<file path="src/rtl/ofdm_symbol_scheduler.sv">
// ofdm_symbol_scheduler
// Arbitrates two Avalon-ST sample channels onto one source, one OFDM symbol
// packet at a time, enforcing a fixed packet length of PKT_WORDS words.
// Ports:
//   clock_clk, reset_reset_n      - clock, async active-low reset
//   asi_in0_* / asi_in1_*         - Avalon-ST sinks (data, valid, sop, eop, ready)
//   aso_out0_*                    - Avalon-ST source, data = {word, channel id}
//   enable                        - permits new grants
//   busy, pkt_count, err_count    - status
module ofdm_symbol_scheduler #(
  parameter int unsigned PKT_WORDS = 36
) (
  input  logic        clock_clk,
  input  logic        reset_reset_n,
  input  logic [31:0] asi_in0_data,
  input  logic        asi_in0_valid,
  input  logic        asi_in0_startofpacket,
  input  logic        asi_in0_endofpacket,
  output logic        asi_in0_ready,
  input  logic [31:0] asi_in1_data,
  input  logic        asi_in1_valid,
  input  logic        asi_in1_startofpacket,
  input  logic        asi_in1_endofpacket,
  output logic        asi_in1_ready,
  output logic [32:0] aso_out0_data,
  output logic        aso_out0_valid,
  output logic        aso_out0_startofpacket,
  output logic        aso_out0_endofpacket,
  input  logic        aso_out0_ready,
  input  logic        enable,
  output logic        busy,
  output logic [15:0] pkt_count,
  output logic [7:0]  err_count
);

  localparam int unsigned CNT_W = 16;
  localparam int unsigned ERR_W = 8;
  localparam logic [CNT_W-1:0] LAST_IDX = CNT_W'(PKT_WORDS - 1);
  localparam logic [ERR_W-1:0] ERR_MAX  = '1;

  typedef enum logic [1:0] {IDLE, XFER, FLUSH} state_t;

  state_t           state_q, state_d;
  logic [CNT_W-1:0] word_cnt_q, word_cnt_d;
  logic [15:0]      pkt_count_q;
  logic [ERR_W-1:0] err_count_q;
  logic             grant_q, grant_d;
  logic             last_grant_q, last_grant_d;
  logic             out_en_q;
  logic             pkt_inc, err_inc;
  logic             rdy0, rdy1;
  logic             out_valid, out_sop, out_eop;
  logic             sel_valid, sel_eop;
  logic [31:0]      sel_data;
  logic             req0, req1, last_word;

  // Mux of the granted sink
  assign sel_valid = grant_q ? asi_in1_valid       : asi_in0_valid;
  assign sel_eop   = grant_q ? asi_in1_endofpacket : asi_in0_endofpacket;
  assign sel_data  = grant_q ? asi_in1_data        : asi_in0_data;
  assign req0      = asi_in0_valid && asi_in0_startofpacket;
  assign req1      = asi_in1_valid && asi_in1_startofpacket;
  assign last_word = (word_cnt_q == LAST_IDX);

  // Next-state, handshake and counter-strobe logic. out_en_q holds every
  // handshake low while in reset and for the first edge after release.
  always_comb begin
    state_d      = state_q;
    word_cnt_d   = word_cnt_q;
    grant_d      = grant_q;
    last_grant_d = last_grant_q;
    pkt_inc      = 1'b0;
    err_inc      = 1'b0;
    rdy0         = 1'b0;
    rdy1         = 1'b0;
    out_valid    = 1'b0;
    out_sop      = 1'b0;
    out_eop      = 1'b0;
    if (out_en_q) begin
      case (state_q)
        IDLE: begin
          // Words without sop are drained and counted as errors
          rdy0    = asi_in0_valid && !asi_in0_startofpacket;
          rdy1    = asi_in1_valid && !asi_in1_startofpacket;
          err_inc = rdy0 || rdy1;
          if (enable && (req0 || req1)) begin
            grant_d      = (req0 && req1) ? !last_grant_q : req1;
            last_grant_d = grant_d;
            word_cnt_d   = '0;
            state_d      = XFER;
          end
        end
        XFER: begin
          out_valid = sel_valid;
          out_sop   = (word_cnt_q == '0);
          out_eop   = last_word || sel_eop;
          if (grant_q) rdy1 = aso_out0_ready;
          else         rdy0 = aso_out0_ready;
          if (sel_valid && aso_out0_ready) begin
            if (sel_eop) begin
              state_d = IDLE;
              if (last_word) pkt_inc = 1'b1;
              else           err_inc = 1'b1;
            end else if (last_word) begin
              // Overlong packet: truncate here, drop the tail in FLUSH
              state_d = FLUSH;
              err_inc = 1'b1;
            end else begin
              word_cnt_d = word_cnt_q + CNT_W'(1);
            end
          end
        end
        FLUSH: begin
          if (grant_q) rdy1 = 1'b1;
          else         rdy0 = 1'b1;
          if (sel_valid && sel_eop) state_d = IDLE;
        end
        default: state_d = IDLE;
      endcase
    end
  end

  // State and status registers
  always_ff @(posedge clock_clk or negedge reset_reset_n) begin
    if (!reset_reset_n) begin
      state_q      <= IDLE;
      word_cnt_q   <= '0;
      pkt_count_q  <= '0;
      err_count_q  <= '0;
      grant_q      <= 1'b0;
      last_grant_q <= 1'b1;
      out_en_q     <= 1'b0;
    end else begin
      state_q      <= state_d;
      word_cnt_q   <= word_cnt_d;
      grant_q      <= grant_d;
      last_grant_q <= last_grant_d;
      out_en_q     <= 1'b1;
      if (pkt_inc) pkt_count_q <= pkt_count_q + 16'(1);
      if (err_inc && (err_count_q != ERR_MAX)) err_count_q <= err_count_q + ERR_W'(1);
    end
  end

  assign asi_in0_ready          = rdy0;
  assign asi_in1_ready          = rdy1;
  assign aso_out0_data          = {sel_data, grant_q};
  assign aso_out0_valid         = out_valid;
  assign aso_out0_startofpacket = out_sop;
  assign aso_out0_endofpacket   = out_eop;
  assign busy                   = (state_q != IDLE);
  assign pkt_count              = pkt_count_q;
  assign err_count              = err_count_q;

endmodule

</file>
<file path="config.mk">
export PLATFORM = ihp-sg13g2
export DESIGN_NAME = ofdm_symbol_scheduler
export DESIGN_NICKNAME = d
export VERILOG_FILES = /design/src/rtl/ofdm_symbol_scheduler.sv
export SDC_FILE = /design/constraint.sdc
export NUM_CORES = 1
export LEC_CHECK = 0
export BUFFER_PORTS_ARGS = -buffer_cell sg13g2_buf_2
export CAP_MARGIN = 20
export CORE_MARGIN = 25
export CORE_UTILIZATION = 50
export CTS_BUF_LIST = sg13g2_buf_8
export CTS_CLUSTER_SIZE = 5
export DETAILED_ROUTE_END_ITERATION = 10
export PLACE_DENSITY = 0.85
export SLEW_MARGIN = 40
export SYNTH_ARGS = -nofsm -noshare
export SYNTH_HDL_FRONTEND = slang
export SYNTH_SLANG_ARGS = --single-unit
export TNS_END_PERCENT = 30
</file>
<file path="constraint.sdc">
create_clock -name clock_clk -period 1.5 [get_ports clock_clk]
set_input_delay 0.075 -clock clock_clk [delete_from_list [all_inputs] [get_ports clock_clk]]
set_output_delay 0.075 -clock clock_clk [all_outputs]
set_load 0.01 [all_outputs]
</file>
<file path="ihp-sg13g2_excerpts/config.mk">
# Some lines of ihp-sg13g2/config.mk
# The design's config.mk overrides what is set with ?=.
export DONT_USE_CELLS += \
sg13g2_lgcp_1 \
sg13g2_sighold \
sg13g2_slgcp_1 \
sg13g2_dfrbp_2
export CORE_MARGIN ?= 17.5
export PLACE_DENSITY ?= 0.65
export MIN_ROUTING_LAYER    ?= Metal2
export MAX_ROUTING_LAYER    ?= Metal5
</file>
<file path="ihp-sg13g2_excerpts/tech.lef">
# Some lines of ihp-sg13g2/lef/sg13g2_tech.lef
LAYER Metal1
  TYPE ROUTING ;
  DIRECTION HORIZONTAL ;
  PITCH 0.42 ;
  WIDTH 0.16 ;
END Metal1
LAYER Metal2
  TYPE ROUTING ;
  DIRECTION VERTICAL ;
  PITCH 0.48 ;
  WIDTH 0.20 ;
END Metal2
LAYER Metal3
  TYPE ROUTING ;
  DIRECTION HORIZONTAL ;
  PITCH 0.42 ;
  WIDTH 0.20 ;
END Metal3
LAYER Metal4
  TYPE ROUTING ;
  DIRECTION VERTICAL ;
  PITCH 0.48 ;
  WIDTH 0.20 ;
END Metal4
LAYER Metal5
  TYPE ROUTING ;
  DIRECTION HORIZONTAL ;
  PITCH 0.42 ;
  WIDTH 0.20 ;
END Metal5
# Some lines of ihp-sg13g2/lef/sg13g2_stdcell.lef
SITE CoreSite
  CLASS CORE ;
  SIZE 0.48 BY 3.78 ;
END CoreSite
</file>
<file path="ihp-sg13g2_excerpts/setRC.tcl">
# Some lines of ihp-sg13g2/setRC.tcl
# kohm/um and pF/um, for estimates until the routed wires are extracted.
set_layer_rc -layer Metal2 -resistance 2.53519E-03 -capacitance 1.69121E-04
set_layer_rc -layer Metal3 -resistance 1.54329E-03 -capacitance 1.82832E-04
set_layer_rc -layer Metal4 -resistance 6.31424E-04 -capacitance 1.66454E-04
set_layer_rc -layer Metal5 -resistance 6.84051E-04 -capacitance 8.57431E-05
set_wire_rc -signal -resistance 2.07259E-03 -capacitance 1.73072E-04
set_wire_rc -clock -resistance 2.48603E-03 -capacitance 1.44812E-04
</file>
<file path="ihp-sg13g2_excerpts/cells.lib">
/* Excerpt of the cell library that the flow read, with its values unchanged. It holds, for a
   selection of cell families, the type with the most total area after synthesis of run 1. Some
   cells of the worst setup path after synthesis of run 1 are included. Some of that path's arcs
   have their delay table, in full. The other tables are samples, cut to their first index points.
   Other cells, attributes and tables are omitted. */
/* ihp-sg13g2/lib/sg13g2_stdcell_typ_1p20V_25C.lib */
library (sg13g2_stdcell_typ_1p20V_25C) {
  delay_model : table_lookup;
  capacitive_load_unit (1,pf);
  leakage_power_unit : "1pW";
  time_unit : "1ns";
  voltage_unit : "1V";
  input_threshold_pct_fall : 50;
  input_threshold_pct_rise : 50;
  nom_temperature : 25;
  nom_voltage : 1.2;
  output_threshold_pct_fall : 50;
  output_threshold_pct_rise : 50;
  slew_lower_threshold_pct_fall : 20;
  slew_lower_threshold_pct_rise : 20;
  slew_upper_threshold_pct_fall : 80;
  slew_upper_threshold_pct_rise : 80;
  operating_conditions (sg13g2_stdcell_typ_1p20V_25C) {
    process : 1;
    temperature : 25;
    voltage : 1.2;
  }
  lu_table_template (TIMING_DELAY_7x7ds1) {
    variable_1 : input_net_transition;
    variable_2 : total_output_net_capacitance;
  }
  power_lut_template (passive_POWER_7x1ds1) {
    variable_1 : input_transition_time;
  }
  cell (sg13g2_buf_4) {
    area : 14.5152;
    pin (X) {
      direction : "output";
      function : "A";
      timing () {
        related_pin : "A";
        timing_sense : positive_unate;
        timing_type : combinational;
        cell_fall (TIMING_DELAY_7x7ds1) {
          index_1 ("0.0186, 0.0966, 0.174, 0.3294, 0.6408, 1.263, 2.5074");
          index_2 ("0.001, 0.0936, 0.156, 0.2592, 0.432, 0.72, 1.2");
          values ( \
            "0.0624446, 0.126646, 0.162059, 0.219971, 0.3164, 0.47678, 0.744084", \
            "0.0998451, 0.165055, 0.200625, 0.258456, 0.354944, 0.515315, 0.782426", \
            "0.124525, 0.191821, 0.227359, 0.285247, 0.381483, 0.541902, 0.809068", \
            "0.159644, 0.231784, 0.267445, 0.325087, 0.421314, 0.581694, 0.848629", \
            "0.206049, 0.287523, 0.324136, 0.381138, 0.476863, 0.636349, 0.903047", \
            "0.260422, 0.356317, 0.393672, 0.451581, 0.546171, 0.704788, 0.970741", \
            "0.316414, 0.433542, 0.476436, 0.536923, 0.632485, 0.792146, 1.05667" \
          );
        }
      }
    }
    pin (A) {
      direction : "input";
      capacitance : 0.00370215;
    }
  }
  cell (sg13g2_dfrbpq_1) {
    area : 48.9888;
    cell_leakage_power : 510.516;
    pin (Q) {
      direction : "output";
      function : "IQ";
    }
    pin (CLK) {
      direction : "input";
      capacitance : 0.00276968;
      internal_power () {
        rise_power (passive_POWER_7x1ds1) {
          index_1 ("0.0186, 0.0966, 0.174");
          values ( \
            "0.0110468, 0.0106605, 0.0106869" \
          );
        }
      }
    }
    pin (D) {
      direction : "input";
      capacitance : 0.00141962;
    }
    pin (RESET_B) {
      direction : "input";
      capacitance : 0.00508666;
    }
    ff (IQ,IQN) {
      clear : "RESET_B'";
      clocked_on : "CLK";
      next_state : "D";
    }
  }
  cell (sg13g2_mux2_1) {
    area : 18.144;
    cell_leakage_power : 246.339;
    pin (X) {
      direction : "output";
      function : "(!S*A0)+(S*A1)";
    }
    pin (A0) {
      direction : "input";
      capacitance : 0.00278055;
    }
    pin (A1) {
      direction : "input";
      capacitance : 0.00288461;
    }
    pin (S) {
      direction : "input";
      capacitance : 0.00505031;
    }
  }
  cell (sg13g2_nor3_2) {
    area : 16.3296;
    pin (Y) {
      direction : "output";
      function : "!(A+B+C)";
      timing () {
        related_pin : "B";
        timing_sense : negative_unate;
        timing_type : combinational;
        cell_rise (TIMING_DELAY_7x7ds1) {
          index_1 ("0.0186, 0.0966, 0.174, 0.3294, 0.6408, 1.263, 2.5074");
          index_2 ("0.001, 0.0468, 0.078, 0.1296, 0.216, 0.36, 0.6");
          values ( \
            "0.0646975, 0.269395, 0.406645, 0.633352, 1.01275, 1.64505, 2.69874", \
            "0.0892436, 0.298488, 0.43628, 0.663492, 1.04352, 1.67575, 2.72967", \
            "0.103805, 0.324675, 0.46273, 0.689967, 1.07028, 1.70316, 2.75697", \
            "0.121817, 0.374676, 0.516109, 0.744561, 1.12484, 1.75806, 2.81241", \
            "0.144463, 0.459076, 0.61494, 0.853322, 1.23753, 1.87139, 2.92623", \
            "0.178861, 0.584793, 0.771326, 1.04058, 1.44919, 2.09473, 3.1501", \
            "0.233236, 0.762208, 1.00207, 1.33103, 1.8054, 2.50736, 3.5984" \
          );
        }
      }
    }
    pin (A) {
      direction : "input";
      capacitance : 0.00575969;
    }
    pin (B) {
      direction : "input";
      capacitance : 0.0057518;
    }
    pin (C) {
      direction : "input";
      capacitance : 0.00557185;
    }
  }
  cell (sg13g2_xnor2_1) {
    area : 14.5152;
    cell_leakage_power : 194.767;
    pin (Y) {
      direction : "output";
      function : "!(A^B)";
    }
    pin (A) {
      direction : "input";
      capacitance : 0.00562179;
    }
    pin (B) {
      direction : "input";
      capacitance : 0.00508831;
    }
  }
}
</file>
After elaboration in Yosys (flattened, before gate mapping) --
Index checks and enable logic that the tools add are counted.
Operators by class: $add $sub $neg 3, eq/ne operators 10, mux-type cells 39, reductions and logical operators 22
Operators by type and width (count):
- $mux 16 | 4
- $add 16x1->16 const B | 2
- $mux 32 | 1
- $pmux 16 s2 | 1
- $mux 1 | 24
- $eq 16x6->1 const B | 1
- $logic_not 16->1 | 1
- $mux 2 | 5
- $ne 2x2->1 const B | 5
- $logic_and 1x1->1 | 9
- $add 8x1->8 const B | 1
- $ne 8x8->1 const B | 1
- $pmux 1 s3 | 2
- $pmux 2 s3 | 1
- $reduce_and 6->1 | 1
- $reduce_and 5->1 | 1
- $reduce_bool 2->1 | 2
- $logic_not 1->1 | 3
- $logic_or 1x1->1 | 3
- $ne 3x3->1 const B | 1
- $reduce_and 3->1 | 1
- $eq 2x1->1 const B | 1
- $eq 2x2->1 const B | 1
- $logic_not 2->1 | 1
- $pmux 1 s2 | 1
Word-level totals: flip-flop bits (word level) 45, bits of input ports 74, output and inout bits 63, word-level logic and storage cells 81

Depth between registers and ports, before layout --
Gate-level depths: netlist of run 1.
depth after elaboration 7, gate-level depth with buffers 9, gate-level depth less buffers 6

Least setup slack after synthesis of run 1 --
No wires, ideal clock.
path kind register -> register, from register word_cnt_q[2], to register pkt_count_q[15], in the netlist pkt_count[15], library setup time 0.124 ns, arrival 1.284 ns, data required time 1.376 ns, slack 0.093 ns, stages on the path, launching flop included 9, path buffers 2, clock period less this slack 1.407 ns, cell sequence dfrbpq_1 nor4_2 nand4_1 buf_4 nor4_2 nand4_1 buf_4 nor3_2 xor2_1
On the way: cells in the longest elaborated chain, start to end 6
RTL lines:
- start, declared | line 44 | logic [CNT_W-1:0] word_cnt_q, word_cnt_d;
- start signal, assigned | line 135 | word_cnt_q <= word_cnt_d;
- $eq 16x6->1 | line 63 | assign last_word = (word_cnt_q == LAST_IDX);
- $mux 1 | line 102 | if (last_word) pkt_inc = 1'b1;
- $mux 1 | line 100 | if (sel_eop) begin
- $mux 1 | line 99 | if (sel_valid && aso_out0_ready) begin
- $mux 1 | line 80 | case (state_q)
- $mux 1 | line 79 | if (out_en_q) begin
- end signal, assigned | line 139 | if (pkt_inc) pkt_count_q <= pkt_count_q + 16'(1);
- end, declared | line 45 | logic [15:0] pkt_count_q;
Every way passes these cells. A chain may end at the register's enable or synchronous reset.

Final worst setup path of run 1 --
from register word_cnt_q[4], to register err_count_q[5], in the netlist err_count[5]
On the way: cells in the longest elaborated chain, start to end 7, elaborated cells on any way between the ends 8, those cells by class eq/ne (1); mux (6); reduce/logical (1)
RTL lines:
- $eq 16x6->1 * | line 63
- $mux 1 (on tied branches) | line 104, 102
- $mux 1 * | line 100
- $mux 1 * | line 99
- $pmux 1 s2 * | line 80
- $mux 1 * | line 79
- $logic_and 1x1->1 * | line 140 | if (err_inc && (err_count_q != ERR_MAX)) err_count_q <= err_count_q + ERR_W'(1);
- end signal, assigned | line 140
- end, declared | line 46 | logic [ERR_W-1:0] err_count_q;
Every way passes the cells marked *; elsewhere a longest branch is shown, timed or not.

Use of the excerpt's cells after synthesis of run 1 --
Instances and area:
- dfrbpq_1 | count 45, area of all instances 2204.5 um2
- mux2_1 | count 35, area of all instances 635.0 um2
- xnor2_1 | count 26, area of all instances 377.4 um2
- nor3_2 | count 4, area of all instances 65.3 um2
- buf_4 | count 2, area of all instances 29.0 um2
- types not in the excerpt (28) | count 181, area of all instances 1725.4 um2
- total | count 293, area of all instances 5036.7 um2

Cell delays on the worst setup path before layout of run 1 --
No wires, ideal clock.
Start of the path: path kind register -> register, clock arrival at the launching flip-flop 0.0000 ns
Arcs:
- dfrbpq_1 | pins CLK->Q, transitions rise->fall, input transition 0.0000 ns, fanout 5, load capacitance 0.0200 pF, cell delay 0.1918 ns, arrival at the output 0.1918 ns
- nor4_2 | pins A->Y, transitions fall->rise, input transition 0.0690 ns, fanout 1, load capacitance 0.0031 pF, cell delay 0.1403 ns, arrival at the output 0.3322 ns
- nand4_1 | pins B->Y, transitions rise->fall, input transition 0.0933 ns, fanout 1, load capacitance 0.0036 pF, cell delay 0.1169 ns, arrival at the output 0.4491 ns
- buf_4 | pins A->X, transitions fall->fall, input transition 0.0844 ns, fanout 7, load capacitance 0.0225 pF, cell delay 0.1091 ns, arrival at the output 0.5582 ns
- nor4_2 | pins B->Y, transitions fall->rise, input transition 0.0340 ns, fanout 7, load capacitance 0.0233 pF, cell delay 0.2454 ns, arrival at the output 0.8035 ns
- nand4_1 | pins D->Y, transitions rise->fall, input transition 0.2604 ns, fanout 1, load capacitance 0.0036 pF, cell delay 0.1631 ns, arrival at the output 0.9667 ns
- buf_4 | pins A->X, transitions fall->fall, input transition 0.0924 ns, fanout 9, load capacitance 0.0384 pF, cell delay 0.1241 ns, arrival at the output 1.0908 ns
- nor3_2 | pins B->Y, transitions fall->rise, input transition 0.0454 ns, fanout 1, load capacitance 0.0052 pF, cell delay 0.0921 ns, arrival at the output 1.1829 ns
- xor2_1 | pins B->X, transitions rise->rise, input transition 0.0775 ns, fanout 1, load capacitance 0.0014 pF, cell delay 0.1009 ns, arrival at the output 1.2838 ns
At the end point: arrival 1.2838 ns, data required time 1.3765 ns, slack 0.0927 ns

==> flow_summary.ini, run 1 <==
[floorplanning]
core_um2 = 9812
ios = 137
std_cell_rows = 26
dieArea_um2 = 22610
die_y_um = 150.4
die_x_um = 150.4
taps = 0
initial_core_util_pct = 51.33

[place]
routabilityCongestion = 0.6327
port_buffers = 136
place_inst = 449
dpl.hpwl_um = 11250
dpl_cell_area_um2 = 6372

[synth]
ys_top_cells_by_area = dfrbpq_1, mux2_1, xnor2_1
synth_warnings = 1
synthCells = 293
syn_nets = 367
yosysUniqueCellTypes = 33
ys_ff_latch = 45
synth_area_leader_cell = dfrbpq_1
yosys.area.top_type_share_pct = 43.77
synth_area_um2 = 5037
synth_flop_cell = dfrbpq_1
synth_area_per_cell_um2 = 17.19
seq_area_frac_synth_pct = 43.77

[critical_path]
critical_path_arrival_ns = 1.46
crit_path_end_kind = flop
start_kind = flop
critical_path_class = flop to flop
worstPathMaxFanout = 4
worstPathRequired_ns = 1.54

[routing]
dr.pass1.iters = 4
wirelength_um = 13120
via_per_inst = 5.556
dr.first_iter.drc_count = 121
detail-route-antenna-nets = 0
via_count = 2589
drcViolationCount = 0
post_drt_wl_per_cell_um = 28.15

[layout]
final_cell_mix = buf_2, dfrbpq_1, mux2_1
instances_no_fill = 466
diodes = 0
area_delta_synth_final_pct = 32.56
multi_input_area_um2 = 2605
final_cell_area_um2 = 6677
nets = 539
nFillCells = 478
regArea_um2 = 2205
layout_commonest_cell = buf_2
drive_gt1_share_pct = 36.05

[global_routing]
grt_overflow = 0
grt_pass1_vias = 2642
grt_max_degree = 9
grt_pass1_wl_um = 18530
grtUsageTotal_pct = 7.571
antenna_found_initial = 0

[timing]
finalWorstPathRequiredPeriod_ns = 1.421
relSlewSlack_pct = 90.17
hold_ws_ns = 0.1102
rsz0062_at_grt = yes
finalSetupViolations = 0
clock_skew_ns = 0.001882
fanout_violations = 0
fin_setup_tns_ns = 0
tightestPinTransition_ns = 0.2464
timing_hold_violations_final = 0
finalCritPeriodShare_pct = 94.75
fmaxAchievable_mhz = 703.6
report.final.slew_viol_count = 0

[clock_network]
hold_buffers = 0
cts_buffers = 9
clock-sinks = 45
path_clk_slew_ns = 0.03
cts_tree = done
clk_latency_ns = 0.17
clk_path_buf_depth = 2
cts_root_buf = buf_8
htreeDepth = 3

[power]
irDropWorstVdd_mv = 5.484
p_per_area_nw_per_um2 = 592.8
fin_total_pwr_uw = 3958
p_leak_uw = 0.2387

[flow_run]
maxCapViolations = 0

[outcome]
status = complete, no violations

[hold_path]
hold_path.class = input port to asynchronous set/reset pin
## sequential cells by signal, summed over array words and instances, names as in the netlist
| name | flops |
|---|---|
| err_count | 8 |
| grant_q | 1 |
| last_grant_q | 1 |
| out_en_q | 1 |
| pkt_count | 16 |
| state_q | 2 |
| word_cnt_q | 16 |
## synthesized netlist by cell type, types with 7 or more instances
library cell	number
dfrbpq_1	45
mux2_1	35
nor2_1	30
xnor2_1	26
nand2_1	19
inv_1	17
nor4_1	15
buf_1	11
nand3_1	10
xor2_1	10
nor3_1	9
nand4_1	8
o21ai_1	7
## worst max-delay path: stages, from the launching register on
cell	delay, ns
dfrbpq_1	0.20
nor4_2	0.14
nand4_1	0.13
buf_2	0.12
or4_1	0.19
and4_1	0.14
buf_1	0.10
nor3_1	0.15
xnor2_1	0.12
## metal layers
metal   routed length [µm]  vias up  track usage, %
Metal1                   -     1391               -
Metal2                6083     1142           17.43
Metal3                6784       56           13.28
Metal5                   0        -               0
Metal4                 249        0               0
## through the flow
| stage | util [%] | setup WS [ns] |
|---|---|---|
| finish | 68.05 | 0.07878 |
| global placement | 64.94 | 0.06726 |
| floorplan | - | 0.09268 |
| CTS | 67.31 | 0.01600 |
| global route | 68.05 | -0.02733 |
| detailed placement | 64.94 | 0.01549 |
## worst paths after layout
check	start	to	slack [ns]	cells past startpoint
worst max-delay path	word_cnt_q[4]	err_count[5]	0.08	8
worst min-delay path	reset_reset_n	word_cnt_q[14]	0.11	1
worst max register to register	word_cnt_q[4]	err_count[5]	0.08	8
worst min register to register	pkt_count[15]	pkt_count[15]	0.28	1
max in group asynchronous	reset_reset_n	err_count[3]	0.93	3
min in group clock_clk	asi_in1_startofpacket	grant_q	0.17	3
## layout make-up
class	count	share of cell area, %
inverters	17	1.386
flip-flops and latches	45	33.02
clock buffers	9	3.179
clock inverters	3	0.2446
tie cells	1	0.1087
multi-input cells	215	39.02
repair buffers	176	23.04
## report_power, final
part | switching, µW | internal, µW | total (µW)
combinational | 624 | 645 | 1270
clock | 293 | 446 | 739
sequential | 97.5 | 1850 | 1950
## what timing repair did
| action | CTS | global route |
|---|---|---|
| gates resized for setup | 2 | 5 |
| pin swaps | 1 | 6 |
| setup endpoints to repair | 9 | 36 |
| setup buffers | 0 | 5 |
## logic make-up (layout without fill, tap and decap cells)
group	count (synthesis)	count (layout)	share of synthesized area (%)
muxes	36	36	13.00
DFF	45	45	43.77
and+or+nand+nor	128	128	24.82
buffers and inverters	32	205	4.935
other	1	1	0.1441
AOI/OAI and AO/OA	15	15	2.952
xor gates and xnor gates	36	36	10.37
Power figures use the tool's default switching activity.
==> inputs of run 2 (changes only) <==
--- a/config.mk
+++ b/config.mk
@@ -7,10 +7,11 @@
 export LEC_CHECK = 0
 export BUFFER_PORTS_ARGS = -buffer_cell sg13g2_buf_2
 export CAP_MARGIN = 20
+export CORE_ASPECT_RATIO = 1.4
 export CORE_MARGIN = 25
 export CORE_UTILIZATION = 50
 export CTS_BUF_LIST = sg13g2_buf_8
-export CTS_CLUSTER_SIZE = 5
+export CTS_CLUSTER_SIZE = 8
 export DETAILED_ROUTE_END_ITERATION = 10
 export PLACE_DENSITY = 0.85
 export SLEW_MARGIN = 40
==> run 2 against run 1 <==
  * Critical path depth fell by 1
  * Routed wire length fell by 1.9%
  * Register-to-register slack got worse by 0.02 ns
  * Critical path type unchanged
  * Sequential power barely moved
  * Clock power rose by 1%
  * Via count rose by 1.2%
  * Clock skew rose by 0.0020 ns
  * Die area rose by 0.63%
  * Core utilization fell by 0.29 points
  * Worst hold slack improved by 0.032 ns
  * Highest routed layer unchanged
  * Largest cell class unchanged
  * Design area fell by 0.11%
==> flow_summary.ini, run 2 (synthesis results as in run 1) <==
[outcome]
status = complete, no violations

[clock_network]
clk_latency_ns = 0.17
htreeDepth = 3
path_clk_slew_ns = 0.03
clk_path_buf_depth = 2
clock-sinks = 45
cts_buffers = 9
cts_tree = done
cts_root_buf = buf_8
hold_buffers = 0

[layout]
diodes = 0
nets = 538
regArea_um2 = 2212
final_cell_mix = buf_2, dfrbpq_1, mux2_1
nFillCells = 476
area_delta_synth_final_pct = 32.42
instances_no_fill = 465
final_cell_area_um2 = 6670
layout_commonest_cell = buf_2
drive_gt1_share_pct = 36.99
multi_input_area_um2 = 2586

[power]
power_frac_clock_pct = 19.0
swShare_pct = 25.27
pwr-share-seq_pct = 49.5
irDropWorstVdd_mv = 4.872
fin_total_pwr_uw = 3929
p_per_area_nw_per_um2 = 589.1
p_leak_uw = 0.2439
power_switching_uw = 992.9
power.internal_uw = 2936
comb_power_share_pct = 31.5

[global_routing]
antenna_found_initial = 0
grt_pass1_vias = 2575
grt_overflow = 0
grt_pass1_wl_um = 18390
grt_max_degree = 9
grtUsageTotal_pct = 7.379

[timing]
finalCritPeriodShare_pct = 95.97
report.final.slew_viol_count = 0
worst_slack_ns = 0.06050
tightestPinTransition_ns = 0.2888
relSlewSlack_pct = 88.48
finalWorstPathRequiredPeriod_ns = 1.439
hold_ws_ns = 0.1421
timing_hold_violations_final = 0
fmaxAchievable_mhz = 694.7
rsz0062_at_grt = yes
finalSetupViolations = 0
clock_skew_ns = 0.003853
fanout_violations = 0

[floorplanning]
core_um2 = 9843
dieArea_um2 = 22750
die_y_um = 168.8
std_cell_rows = 31
die_x_um = 134.8
initial_core_util_pct = 51.17
taps = 0
ios = 137

[routing]
detail-route-antenna-nets = 0
wirelength_um = 12870
wl_metal2_um = 6102
via_per_inst = 5.632
wl_metal4_um = 268
via_count = 2619
dr_wl_metal3_um = 6499
dr.first_iter.drc_count = 167
drcViolationCount = 0
post_drt_wl_per_cell_um = 27.68
dr.pass1.iters = 4

[critical_path]
critical_path_class = flop to flop
r2r_end = pkt_count[9]
worstPathMaxFanout = 7
worstPathRequired_ns = 1.54
crit_chain = mux2_2 > nand4_1 > nor4_2 > nand4_1 > buf_2 > nor3_2 > xor2_1
critical_path_arrival_ns = 1.48
r2r-start = grant_q
slowest_stage = nor4_2
start_kind = flop
worst-r2r-setup-slack_ns = 0.06
crit_path_frequent_cell = nand4_1
reg2regPathDepth = 7
cpPeakStageDelay_ns = 0.20
crit_path_end_kind = flop

[flow_run]
maxCapViolations = 0

[place]
routabilityCongestion = 0.6523
place_inst = 447
port_buffers = 136
dp_slack_ns = -0.03138
dpl.hpwl_um = 11080
dpl_cell_area_um2 = 6363

[hold_path]
hold_path.class = input port to asynchronous set/reset pin
[run 2: changes by cell type in the layout (fill, tap and decap cells not counted), sizes merged]
cell  previous run  this run
buf            185       184
[run 2: critical path, delay by kind of cell, from the launching register on]
kind | cells | cell delay [ns]
multiplexers | 1 | 0.18
XOR/XNOR | 1 | 0.12
AND/OR/NAND/NOR | 4 | 0.65
flip-flops | 1 | 0.19
buffers and inverters | 1 | 0.16
[run 2: what timing repair did]
action / CTS / global route
endpoints found under the setup margin: 12 / 20
pin swaps: 1 / 7
setup buffers: 1 / 5
resized for setup: 0 / 9
[run 2: cell type report]
type	instances	share of cell area (%)
clock buffers	9	3.183
clock inverters	3	0.2448
inverters	17	1.387
multi-input cells	215	38.77
flip-flops and latches	45	33.16
tie cells	1	0.1088
repair buffers	175	23.15
[run 2: per-stage QoR]
step | TNS, ns | utilization [%]
4_1_cts | 0 | 67.12
3_5_place_dp | -0.08149 | 64.65
5_1_grt | -0.3073 | 67.76
2_1_floorplan | 0 | -
6_report | 0 | 67.76
3_3_place_gp | 0 | 64.65
[run 2: how the worst max path moves through the flow]
stage / end / cells after the start / slack [ns] / start
floorplan: pkt_count[15] / 8 / 0.09 / word_cnt_q[2]
global placement: err_count[6] / 6 / 0.03 / word_cnt_q[4]
detailed placement: pkt_count[9] / 7 / -0.03 / word_cnt_q[4]
CTS: pkt_count[9] / 7 / 0.009 / grant_q
global route: pkt_count[9] / 7 / -0.08 / grant_q
finish: pkt_count[9] / 7 / 0.06 / grant_q
[run 2: layer usage]
| layer | vias up | global-route usage, % | part of all wire [%] |
|---|---|---|---|
| Metal1 | 1390 | - | - |
| Metal2 | 1173 | 17.41 | 47 |
| Metal3 | 56 | 12.45 | 50 |
| Metal4 | 0 | 0.1412 | 2.1 |
| Metal5 | - | 0 | 0 |
[run 2: power by group through the flow]
stage | sequential [µW] | combinational (µW) | clock (µW)
4_1_cts | 1950 | 1240 | 759
6_report | 1950 | 1240 | 747
5_1_grt | 1970 | 1340 | 808
2_1_floorplan | 1970 | 734 | 0
3_5_place_dp | 1960 | 1230 | 0
3_3_place_gp | 1950 | 1200 | 0
==> inputs of run 3 (changes only) <==
--- a/config.mk
+++ b/config.mk
@@ -5,6 +5,7 @@
 export SDC_FILE = /design/constraint.sdc
 export NUM_CORES = 1
 export LEC_CHECK = 0
+export ABC_CLOCK_PERIOD_IN_PS = 1500
 export BUFFER_PORTS_ARGS = -buffer_cell sg13g2_buf_2
 export CAP_MARGIN = 20
 export CORE_ASPECT_RATIO = 1.4
==> constraint.sdc (replaced) <==
create_clock -name clock_clk -period 1.5 [get_ports clock_clk]
set_input_delay 0.375 -clock clock_clk [delete_from_list [all_inputs] [get_ports clock_clk]]
set_output_delay 0.375 -clock clock_clk [all_outputs]
set_load 0.01 [all_outputs]
==> run 3 against run 2 <==
  * Clock skew hardly changed
  * Routed wire length is 0.56% lower
  * Die area stayed put
  * Clock power is 0.9% lower
  * Core utilization is 2.0 points higher
  * Critical path type is now flop to primary output
==> flow_summary.ini, run 3 (synthesis results as in run 1) <==
[layout]
final_cell_area_um2 = 6862
final_cell_mix = buf_2, dfrbpq_1, buf_1
nFillCells = 463
regArea_um2 = 2212
multi_input_area_um2 = 2644
diodes = 0
drive_gt1_share_pct = 39.25
layout_commonest_cell = buf_2
nets = 552
area_delta_synth_final_pct = 36.24

[timing]
relSlewSlack_pct = 91.10
finalWorstPathRequiredPeriod_ns = 1.480
rsz0062_at_grt = yes
fin_setup_tns_ns = 0
report.final.slew_viol_count = 0
hold_ws_ns = 0.2755
finalCritPeriodShare_pct = 98.69
worst_slack_ns = 0.01963
fanout_violations = 0
clock_skew_ns = 0.003497
finalSetupViolations = 0
timing_hold_violations_final = 0
tightestPinTransition_ns = 0.2232
fmaxAchievable_mhz = 675.5

[routing]
dr.pass1.iters = 4
post_drt_wl_per_cell_um = 26.72
detail-route-antenna-nets = 0
wirelength_um = 12800
via_count = 2650
dr.first_iter.drc_count = 180
via_per_inst = 5.532
drcViolationCount = 0

[global_routing]
antenna_found_initial = 0
grt_max_degree = 9
grt_overflow = 0
grt_pass1_vias = 2582
grtUsageTotal_pct = 7.227
grt_pass1_wl_um = 17990

[floorplanning]
std_cell_rows = 31
ios = 137
dieArea_um2 = 22750
die_y_um = 168.8
core_um2 = 9843
initial_core_util_pct = 51.17
die_x_um = 134.8
taps = 0

[flow_run]
maxCapViolations = 0

[place]
dpl.hpwl_um = 10840
dp_slack_ns = -0.03656
routabilityCongestion = 0.6639
port_buffers = 136
dpl_cell_area_um2 = 6476

[clock_network]
clk_path_buf_depth = 2
hold_buffers = 0
cts_tree = done
cts_buffers = 9
clk_latency_ns = 0.17
clock-sinks = 45
path_clk_slew_ns = 0.03
htreeDepth = 3
cts_root_buf = buf_8

[critical_path]
start_kind = flop
critical_path_class = flop to primary output
crit_path_end_kind = primary output
critical_path_arrival_ns = 1.11
worstPathMaxFanout = 3
worstPathRequired_ns = 1.12

[outcome]
status = complete, no violations

[power]
p_per_area_nw_per_um2 = 578.9
irDropWorstVdd_mv = 5.868
p_leak_uw = 0.2351
fin_total_pwr_uw = 3972

[hold_path]
hold_path.class = flop to flop
-- run 3: changes by cell type in the layout (fill, tap and decap cells not counted), sizes merged --
| cell | delta |
|---|---|
| buf | +14 |
-- run 3: final timing paths --
kind	slack, ns	startpoint	to	cells after the start
worst max-delay path	0.02	word_cnt_q[15]	aso_out0_endofpacket	6
worst min-delay path	0.28	pkt_count[15]	pkt_count[15]	1
worst max register to register	0.03	word_cnt_q[15]	pkt_count[14]	9
worst min register to register	0.28	pkt_count[15]	pkt_count[15]	1
max in group asynchronous	0.68	reset_reset_n	word_cnt_q[9]	3
min in group asynchronous	0.46	reset_reset_n	pkt_count[12]	1
-- run 3: layout make-up --
| type | count | share of cell area [%] |
|---|---|---|
| Timing Repair Buffer | 189 | 24.46 |
| Clock buffer | 9 | 3.094 |
| Tie cell | 1 | 0.1058 |
| Inverter | 17 | 1.348 |
| Multi-Input combinational cell | 215 | 38.52 |
| Clock inverter | 3 | 0.2380 |
| Sequential cell | 45 | 32.23 |
-- run 3: repair_timing --
item                       in CTS  in global routing
setup buffers                   2                  6
setup endpoints to repair       2                 58
gates resized for setup         2                 19
pin swaps                       1                 12
-- run 3: power by group --
group / switching [µW] / internal [µW]
clock network: 293 / 446
logic: 611 / 670
registers: 96.6 / 1850
total: 1000 / 2970
-- run 3: critical path: stages, from the launching register on --
cell,delay (ns)
dfrbpq_2,0.18
nor4_2,0.15
nand4_1,0.13
buf_2,0.12
o21ai_1,0.12
nor2b_2,0.14
buf_2,0.10
-- run 3: through the flow --
stage / util, % / std cells
after floorplan: - / 293
after global placement: 65.79 / 459
after detailed placement: 65.79 / 459
after CTS: 68.39 / 473
after global routing: 69.71 / 479
final: 69.71 / 479
-- run 3: routing by layer --
layer,global-route usage [%],routed length (µm)
Metal4,0.06051,231
Metal3,12.21,6575
Metal2,17.10,5992
Metal5,0,0
